File: src/rtl/filter.sv
// filter: glitch filter that passes a level only after DEPTH consecutive identical samples
module filter #(
    parameter int DEPTH = 4
) (
    output logic sig_out,
    input  logic p_clk_in,
    input  logic p_rst,
    input  logic sig_in
);
    logic [DEPTH-1:0] q;
    logic             J;
    logic             K;
    // Sample history; q[0] is the first (and only) resolving stage for the asynchronous input
    always_ff @(posedge p_clk_in or posedge p_rst)
        if (p_rst) q <= '0;
        else       q <= {q[DEPTH-2:0], sig_in};
    // Qualified-high and qualified-low detectors; both can never be true at once
    always_comb begin
        J = &q;
        K = ~|q;
    end
    // JK output register: set on a qualified high, clear on a qualified low, otherwise hold
    always_ff @(posedge p_clk_in or posedge p_rst)
        if (p_rst) sig_out <= 1'b0;
        else       sig_out <= J ? 1'b1 : (K ? 1'b0 : sig_out);
endmodule

File: config.mk
export PLATFORM = ihp-sg13g2
export DESIGN_NAME = filter
export DESIGN_NICKNAME = d
export VERILOG_FILES = /design/src/rtl/filter.sv
export SDC_FILE = /design/constraint.sdc
export NUM_CORES = 1
export LEC_CHECK = 0
export BUFFER_PORTS_ARGS = -buffer_cell sg13g2_buf_2
export CAP_MARGIN = 25
export CORE_AREA = 24 24 87 90
export CTS_BUF_LIST = sg13g2_buf_16
export DETAILED_ROUTE_END_ITERATION = 8
export DIE_AREA = 0 0 111 114
export PLACE_DENSITY = 0.3
export SETUP_SLACK_MARGIN = 0.05
export SLEW_MARGIN = 20
export SYNTH_ARGS = -nofsm -noshare
export SYNTH_HDL_FRONTEND = slang
export SYNTH_SLANG_ARGS = --single-unit
File: constraint.sdc
create_clock -name p_clk_in -period 1.67 [get_ports p_clk_in]
set_clock_uncertainty 0.2 [all_clocks]
set_input_delay 0.2505 -clock p_clk_in [delete_from_list [all_inputs] [get_ports p_clk_in]]
set_output_delay 0.2505 -clock p_clk_in [all_outputs]
set_load 0.03 [all_outputs]
# Word level (Yosys, flattened, before mapping)
# Cells that the tools add are included.
# Widths: inputs -> output; s select.
word_totals:
  romBits: 0
  elab_cells: 8
  output_inout_bits: 1
  mem_bits_rw: 0
  regBits: 5
  latch_bits: 0
  mem_count: 0
op_classes:
  eq_ne: 0
  div_mod_pow: 0
  n_reduce_logical: 4
  bitwise_logic: 0
  multipliers: 0
  order_cmp: 0
  mux: 2
  shift: 0
  addsub: 0
op_table:
  columns: ["cell", "n"]
  rows:
  - ["$reduce_and 4->1", 1]
  - ["$reduce_or 4->1", 1]
  - ["$mux 1", 2]
  - ["$reduce_bool 2->1", 1]
  - ["$logic_not 1->1", 1]

# Longest topological paths before layout
# Gate-level depths: netlist of run 1.
depth:
  depth_word: 3
  mapped_depth: 2
  mapped_depth_nobuf: 2

# Worst setup path before layout of run 1
# No wires, ideal clock.
synth_timing:
  kind: "flip-flop to output port"
  start: "register sig_out"
  end: "output port sig_out"
  required_ns: 1.219
  path_buffers: 0
  setup_slack_ns: 0.970
  stages_incl_launch_ff: 1
  t_arrival_ns: 0.249
  cell_sequence: "dfrbpq_1"
synth_lines:
  columns: ["item", "line", "source"]
  rows:
  - ["from (decl)", "5", "output logic sig_out,"]
  - ["from (signal assigned)", "25", "else sig_out <= J ? 1'b1 : (K ? 1'b0 : sig_out);"]
# No word-level cell between the ends.

# Final worst setup path of run 1
layout_timing:
  start: "register sig_out"
  end: "output port sig_out"
# No word-level cell between the ends.

==> results of run 1 <==
-- power breakdown --
| part | switching [mW] | total, mW | internal, mW |
|---|---|---|---|
| registers | 0.00262 | 0.165 | 0.163 |
| logic | 0.00414 | 0.00703 | 0.00289 |
| clock network | 0.0556 | 0.318 | 0.262 |
| total | 0.0624 | 0.490 | 0.428 |
-- worst register-to-register path: cells and delay by family, from the launching register on --
family / cells / stage delay, ps
flip-flops: 1 / 190
AND/OR/NAND/NOR: 2 / 190
-- layout make-up --
class	count	area, um^2	area share
Sequential cell	5	245	0.536
Clock buffer	3	136	0.298
Multi-Input combinational cell	4	38.1	0.0833
Timing Repair Buffer	3	27.2	0.0595
Clock inverter	1	5.44	0.0119
Inverter	1	5.44	0.0119
-- cells in the final DEF (no fill, tap or decap) --
| cell | n |
|---|---|
| buf_2 | 3 |
| nand3_1 | 1 |
| nand4_1 | 1 |
| inv_1 | 2 |
| dfrbpq_1 | 5 |
| o21ai_1 | 2 |
| buf_16 | 3 |
-- how the worst max path moves through the flow --
stage | end | from | slack [ps]
after floorplan | sig_out | sig_out$_DFFE_PP0P_ | 970
after global placement | q[3]$_DFF_PP0_ | p_rst | 910
after detailed placement | q[3]$_DFF_PP0_ | p_rst | 890
after CTS | sig_out | sig_out$_DFFE_PP0P_ | 780
after global routing | sig_out | sig_out$_DFFE_PP0P_ | 770
final | sig_out | sig_out$_DFFE_PP0P_ | 790
-- state kept, by name, summed over array words and instances (netlist names) --
name,count
sig_out,1
q,4
-- logic make-up (layout without fill, tap and decap cells) --
group / count (synthesis) / count (layout)
buffers and inverters: 1 / 8
flip-flops: 5 / 5
AO/OA/AOI/OAI: 2 / 2
AND/OR/NAND/NOR: 2 / 2
-- metal layers --
metal	up-vias	track usage	part of all wire
Metal5	-	0	0
Metal4	0	0	0
Metal3	0	0.0142	0.56
Metal2	43	0.0177	0.44
Metal1	54	-	-
==> metrics.yaml, run 1 <==
ys_top_cells_by_area: "dfrbpq_1 (85%), o21ai_1 (6.3%), nand4_1 (3.8%), nand3_1 (3.1%), inv_1 (1.9%)"
wl_um: 511
grt_use_total: 0.00789
timing.final.ws_setup_ps: 789
grt_max_degree: 6
synth-compound-area-share: 0.0629
cp_max_fo: 3
routedWlPerCell_um: 30.1
status: "finished, final reports clean"
holdPathEnd: "q[3]$_DFF_PP0_"
yosys.area_share.simple: 0.0692
htree_levels: 1
startpoint_type: "register"
die_w_um: 111
ios: 4
cts_setup_buffers: 0
clk_pin_slew_ps: 20
yosysMostFrequentCell: "dfrbpq_1"
antenna_cells: 0
finalSetupViolations: 0
worst-path-buf-inv: 1
synthMuxAreaShare: 0
cp-end-kind: "primary output"
ir_drop_mv: 0.250
vias: 97
pre_cts_ws_ps: 893
max_cap_violations: 0
synth_top_area_cell: "dfrbpq_1"
grt_overflow: 0
yosysTopAreaCellShare: 0.849
fmax_ghz: 1.14
cts_root_buf: "buf_16"
r2r_start: "q[2]$_DFF_PP0_"
drt-initial-drc-count: 4
post-route-min-period_ps: 881
rows: 16
drt-metal2-wl_um: 226
path_cells: "buf_2"
relSlewSlack: 0.950
coreArea_mm2: 0.00380
syn_to_final_growth_pct: 58.5
grt_pass1_vias: 114
dieHeight_um: 114
tns_ps: 0
arrival_ps: 430
crit_required_ps: 1220
synth_cell_types: 5
final_area_um2: 457
cts_tree: "done"
ys_seq_area_frac: 0.849
antenna_found_initial: 0
finalNetCount: 21
drtAntennaViolNets: 0
synth_nets: 13
placed_area_um2: 316
yosys_most_used_dff: "dfrbpq_1"
wl_metal4_um: 0
gp_congestion: 0.467
worstHoldStart: "q[2]$_DFF_PP0_"
synthXorXnorAreaFrac: 0
vias_per_cell: 5.71
synthTopCellsByCount: "dfrbpq_1 (5), o21ai_1 (2), inv_1 (1), nand3_1 (1), nand4_1 (1)"
fillers: 292
crit_family: "flip-flops"
grt_pass1_wl_um: 828
dp.cells: 13
insertion_delay_ps: 120
drive_gt1_frac: 0.353
hp-class: "reg2reg"
powerDensity_mw_per_mm2: 1070
initial_utilization: 0.0759
n_tap_cell: 0
ys_ff_latch: 5
final_max_slew_viol_count: 0
regToRegSetupSlack_ps: 970
synth_comb_area_leader: "simple AND/OR/NAND/NOR gates"
port_buffers: 3
rsz0062_at_grt: "false"
power.total_uw: 490
slowest_stage: "dfrbpq_1"
drc: 0
power.leakage_nw: 211
stdcell_count: 17
finalHoldViolations: 0
cpPeakStageDelay_ps: 190
cp.depth: 1
ctsResizeCount: 0
tightestPinTransition_ps: 126
drv_fanout: 0
dieArea_mm2: 0.0127
r2r-end: "sig_out$_DFFE_PP0P_"
synth_area_um2: 288
holdBufCountCts: 0
reg2reg_depth: 2
clockBufferDepth: 2
cts_buffers: 3
cts.sinks: 5
synth_warnings: 1
dr.pass1.iters: 2
path_class: "reg2out"
synthCells: 10
metal3_wirelength_um: 284
min_path_cells: 0
final_util: 0.120
avgSynthCellArea_um2: 28.8
period_share: 0.527
holdWs_ps: 20.2
No activity file was read; power rests on OpenSTA's default activity.
==> run 2: changes to the inputs <==
Clock period 1.67 ns to 0.85 ns, I/O delays scaled along.
==> metrics.yaml, run 2 (synthesized netlist as in run 1, its figures left out) <==
status: "finished, final reports clean"
cts_tree: "done"
clockBufferDepth: 2  # unchanged
crit_required_ps: 520  # -700 ps
finalSetupViolations: 0  # unchanged
cts_setup_buffers: 0  # unchanged
period_share: 0.892
antenna_cells: 0  # unchanged
vias_per_cell: 5.72  # +0.29%
grt_use_total: 0.00723  # -0.000657
path_cells: "buf_2"
post-route-min-period_ps: 758
grt_overflow: 0  # unchanged
rows: 16  # unchanged
clock_power_share: 0.645  # -0.003
slowest_stage: "dfrbpq_1"
final_common_cell: "dfrbpq_1"
dieArea_mm2: 0.0127  # unchanged
max_cap_violations: 0  # unchanged
grt_max_degree: 6  # unchanged
cp-end-kind: "primary output"
ctsResizeCount: 0  # unchanged
ir_drop_mv: 6.73  # +2600%
powerDensity_mw_per_mm2: 2030  # +90%
drtAntennaViolNets: 0  # unchanged
wl_um: 468  # -8.4%
cts.sinks: 5  # unchanged
drv_fanout: 0  # unchanged
coreArea_mm2: 0.00380  # unchanged
cp_max_fo: 3  # unchanged
gp_congestion: 0.467  # about the same
port_buffers: 3  # unchanged
ios: 4  # unchanged
drt-initial-drc-count: 5  # +1
clk_pin_slew_ps: 20  # about the same
drive_gt1_frac: 0.333  # -0.0196
tightestPinTransition_ps: 131  # +5.75 ps
seq_power_share: 0.337  # about the same
grt_pass1_vias: 122  # +7.0%
finalHoldViolations: 0  # unchanged
relSlewSlack: 0.948  # -0.00229
worst-path-buf-inv: 1  # unchanged
top_register: "q"
dr.pass1.iters: 2  # unchanged
finalNetCount: 22  # +4.8%
p_int_uw: 843  # +97%
hp-class: "reg2reg"
initial_utilization: 0.0759  # unchanged
cts_buffers: 3  # unchanged
switching_share: 0.125  # -0.00233
arrival_ps: 430  # about the same
dieHeight_um: 114  # unchanged
fmax_ghz: 1.32
cts_root_buf: "buf_16"
rsz0062_at_grt: "false"
p_sw_uw: 120  # +93%
final_area_um2: 474  # +3.6%
antenna_found_initial: 0  # unchanged
largest_reg_flops: 4  # unchanged
layout_common_cells: "dfrbpq_1 (5), buf_16 (3), buf_2 (3)"
startpoint_type: "register"
n_tap_cell: 0  # unchanged
pwr-share-comb: 0.017  # +0.003
tns_ps: 0  # unchanged
power.leakage_nw: 210  # -0.37%
crit_family: "flip-flops"
holdBufCountCts: 1  # +1
placed_area_um2: 316  # unchanged
final_max_slew_viol_count: 0  # unchanged
routedWlPerCell_um: 26.0  # -14%
cpPeakStageDelay_ps: 190  # about the same
htree_levels: 1  # unchanged
insertion_delay_ps: 120  # about the same
grt_pass1_wl_um: 784  # -5.3%
vias: 103  # +6.2%
reg_top3: "q (4), sig_out (1)"
syn_to_final_growth_pct: 64.2
drc: 0  # unchanged
die_w_um: 111  # unchanged
path_class: "reg2out"
-- run 2: final cells by class --
| class | instances | area, um^2 |
|---|---|---|
| fill | 294 | 3330 |
| sequential | 5 | 245 |
| clock buffer | 3 | 136 |
| timing repair buffer | 4 | 43.5 |
| multi-input combinational | 4 | 38.1 |
| clock inverter | 1 | 5.44 |
| inverter | 1 | 5.44 |
-- run 2: final timing paths --
kind | slack (ps) | to | cells past startpoint | start
max in group asynchronous | 320 | q[1]$_DFF_PP0_ | 2 | p_rst
min in group asynchronous | 110 | q[2]$_DFF_PP0_ | 2 | p_rst
setup / recovery | 90 | sig_out | 1 | sig_out$_DFFE_PP0P_
hold / removal | 20 | q[3]$_DFF_PP0_ | 0 | q[2]$_DFF_PP0_
hold reg to reg | 20 | q[3]$_DFF_PP0_ | 0 | q[2]$_DFF_PP0_
setup reg to reg | 150 | sig_out$_DFFE_PP0P_ | 2 | q[1]$_DFF_PP0_
-- run 2: metal layers --
layer / global-route usage / wire length [um]
Metal4: 0 / 0
Metal5: 0 / 0
Metal3: 0.0168 / 305
Metal2: 0.0112 / 162
-- run 2: metrics by stage --
stage	total power [mW]	utilization	setup slack (ps)	hold slack, ps	cells
after floorplan	0.333	-	158	-40.3	10
after global placement	0.339	0.0830	185	8.86	13
after detailed placement	0.341	0.0830	158	17.2	13
after CTS	0.971	0.125	81.4	17.7	18
after global routing	0.986	0.125	70.7	19.8	18
final	0.964	0.125	91.7	18.5	18
-- run 2: power by group through the flow --
stage          clock, mW  combinational [mW]  sequential (mW)
2_1_floorplan          0             0.00538            0.327
3_3_place_gp           0              0.0135            0.326
3_5_place_dp           0              0.0144            0.327
4_1_cts            0.629              0.0172            0.325
5_1_grt            0.641              0.0188            0.326
6_report           0.622              0.0168            0.325
==> run 3: changes to the inputs <==
Settings changed: CELL_PAD_IN_SITES_DETAIL_PLACEMENT from default to 1, CELL_PAD_IN_SITES_GLOBAL_PLACEMENT from default to 1.
Clock period 0.85 ns to 0.84 ns, I/O delays scaled along.
==> metrics.yaml, run 3 (synthesized netlist as in run 1, its figures left out) <==
status: "finished, final reports clean"
slowest_stage: "dlygate4sd3_1"
tns_ps: 0  # unchanged
cts_setup_buffers: 0  # unchanged
clk_pin_slew_ps: 20  # about the same
layout_common_cells: "dfrbpq_1 (4), buf_16 (3), inv_1 (2), o21ai_1 (2), buf_2 (2)"
pwr-share-comb: 0.021  # +0.004
path_class: "in2reg"
die_w_um: 111  # unchanged
drt-initial-drc-count: 2  # -3
cts_root_buf: "buf_16"
startpoint_type: "primary input"
drc: 0  # unchanged
insertion_delay_ps: 120  # about the same
cts_tree: "done"
wl_um: 496  # +6.0%
clockBufferDepth: 2  # unchanged
finalNetCount: 22  # unchanged
largest_reg_flops: 4  # unchanged
coreArea_mm2: 0.00380  # unchanged
placed_area_um2: 316  # unchanged
clock_power_share: 0.644  # about the same
ir_drop_mv: 4.16  # -38%
p_sw_uw: 127  # +5.8%
wl_metal4_um: 0  # unchanged
dieHeight_um: 114  # unchanged
grt_pass1_vias: 130  # +6.6%
routedWlPerCell_um: 27.6  # +6.0%
cts_buffers: 3  # unchanged
rsz0062_at_grt: "false"
crit_required_ps: 640  # +120 ps
power.leakage_nw: 209  # -0.51%
port_buffers: 3  # unchanged
initial_utilization: 0.0759  # unchanged
worst-path-buf-inv: 2  # +1
ios: 4  # unchanged
seq_power_share: 0.335  # -0.002
switching_share: 0.129  # +0.00439
metal3_wirelength_um: 331  # +8.5%
max_cap_violations: 0  # unchanged
final_util: 0.129  # +0.00429
htree_levels: 1  # unchanged
finalHoldViolations: 0  # unchanged
path_cells: "dlygate4sd3_1 > buf_2"
fillers: 292  # -0.68%
fmax_ghz: 1.33
dieArea_mm2: 0.0127  # unchanged
grt_max_degree: 6  # unchanged
relSlewSlack: 0.943  # -0.00448
antenna_cells: 0  # unchanged
cp_max_fo: 1  # -2
antenna_found_initial: 0  # unchanged
rows: 16  # unchanged
arrival_ps: 560  # +130 ps
period_share: 0.898
drt-metal2-wl_um: 165  # +1.9%
crit_family: "buffers and inverters"
hp-class: "reg2reg"
cpPeakStageDelay_ps: 360  # +170 ps
top_register: "q"
grt_overflow: 0  # unchanged
drtAntennaViolNets: 0  # unchanged
cp-end-kind: "register"
final_area_um2: 490  # +3.4%
cts.sinks: 5  # unchanged
p_int_uw: 858  # +1.7%
final_common_cell: "dfrbpq_1"
vias_per_cell: 5.67  # -0.97%
dr.pass1.iters: 2  # unchanged
gp_congestion: 0.459  # -1.8%
grt_use_total: 0.00863  # +0.00140
drv_fanout: 0  # unchanged
finalSetupViolations: 0  # unchanged
powerDensity_mw_per_mm2: 2010  # -1.2%
n_tap_cell: 0  # unchanged
drive_gt1_frac: 0.389  # +0.0556
vias: 102  # -0.97%
tightestPinTransition_ps: 143  # +11.2 ps
reg_top3: "q (4), sig_out (1)"
syn_to_final_growth_pct: 69.8
final_max_slew_viol_count: 0  # unchanged
grt_pass1_wl_um: 820  # +4.6%
post-route-min-period_ps: 755
[run 3: cell types whose count changed in the layout (fill, tap and decap cells not counted)]
cell	before	now
dfrbpq_1	5	4
dfrbpq_2	0	1
buf_2	3	2
buf_8	0	1
[run 3: final cells by class]
class	instances	area [um^2]	share of cell area
Sequential cell	5	247	0.504
Clock buffer	3	136	0.278
Timing Repair Buffer	4	58.1	0.119
Multi-Input combinational cell	4	38.1	0.0778
Clock inverter	1	5.44	0.0111
Inverter	1	5.44	0.0111
[run 3: power groups by stage]
stage / Sequential [mW] / Combinational (mW) / Clock [mW]
after floorplan: 0.331 / 0.00544 / 0
after global placement: 0.330 / 0.0140 / 0
after detailed placement: 0.330 / 0.0143 / 0
after CTS: 0.329 / 0.0172 / 0.640
after global routing: 0.331 / 0.0227 / 0.654
final: 0.330 / 0.0203 / 0.635
[run 3: routing by layer]
metal | GRT usage | share of wire
Metal2 | 0.0112 | 0.33
Metal3 | 0.0216 | 0.67
Metal4 | 0 | 0
Metal5 | 0 | 0
[run 3: through the flow]
stage	hold slack (ps)	power (mW)	setup WS (ps)	instances
finish	18.1	0.985	85.5	18
global route	21.5	1.01	66.8	18
CTS	15.6	0.986	62.6	18
detailed placement	12.0	0.345	155	13
global placement	13.4	0.344	168	13
floorplan	-41.8	0.337	148	10
[run 3: worst paths after layout]
path	startpoint	cells past startpoint	end	slack [ps]
max	sig_in	2	q[0]$_DFF_PP0_	90
min	q[2]$_DFF_PP0_	0	q[3]$_DFF_PP0_	20
max reg2reg	q[2]$_DFF_PP0_	2	sig_out$_DFFE_PP0P_	160
min reg2reg	q[2]$_DFF_PP0_	0	q[3]$_DFF_PP0_	20
max in group asynchronous	p_rst	2	sig_out$_DFFE_PP0P_	300
min in group asynchronous	p_rst	2	sig_out$_DFFE_PP0P_	120
[run 3: what timing repair did]
item / in CTS / in global routing
endpoints found under the hold margin: 1 / 0
gates resized for setup: 0 / 3
endpoints found under the setup margin: 0 / 1
hold buffers: 1 / 0
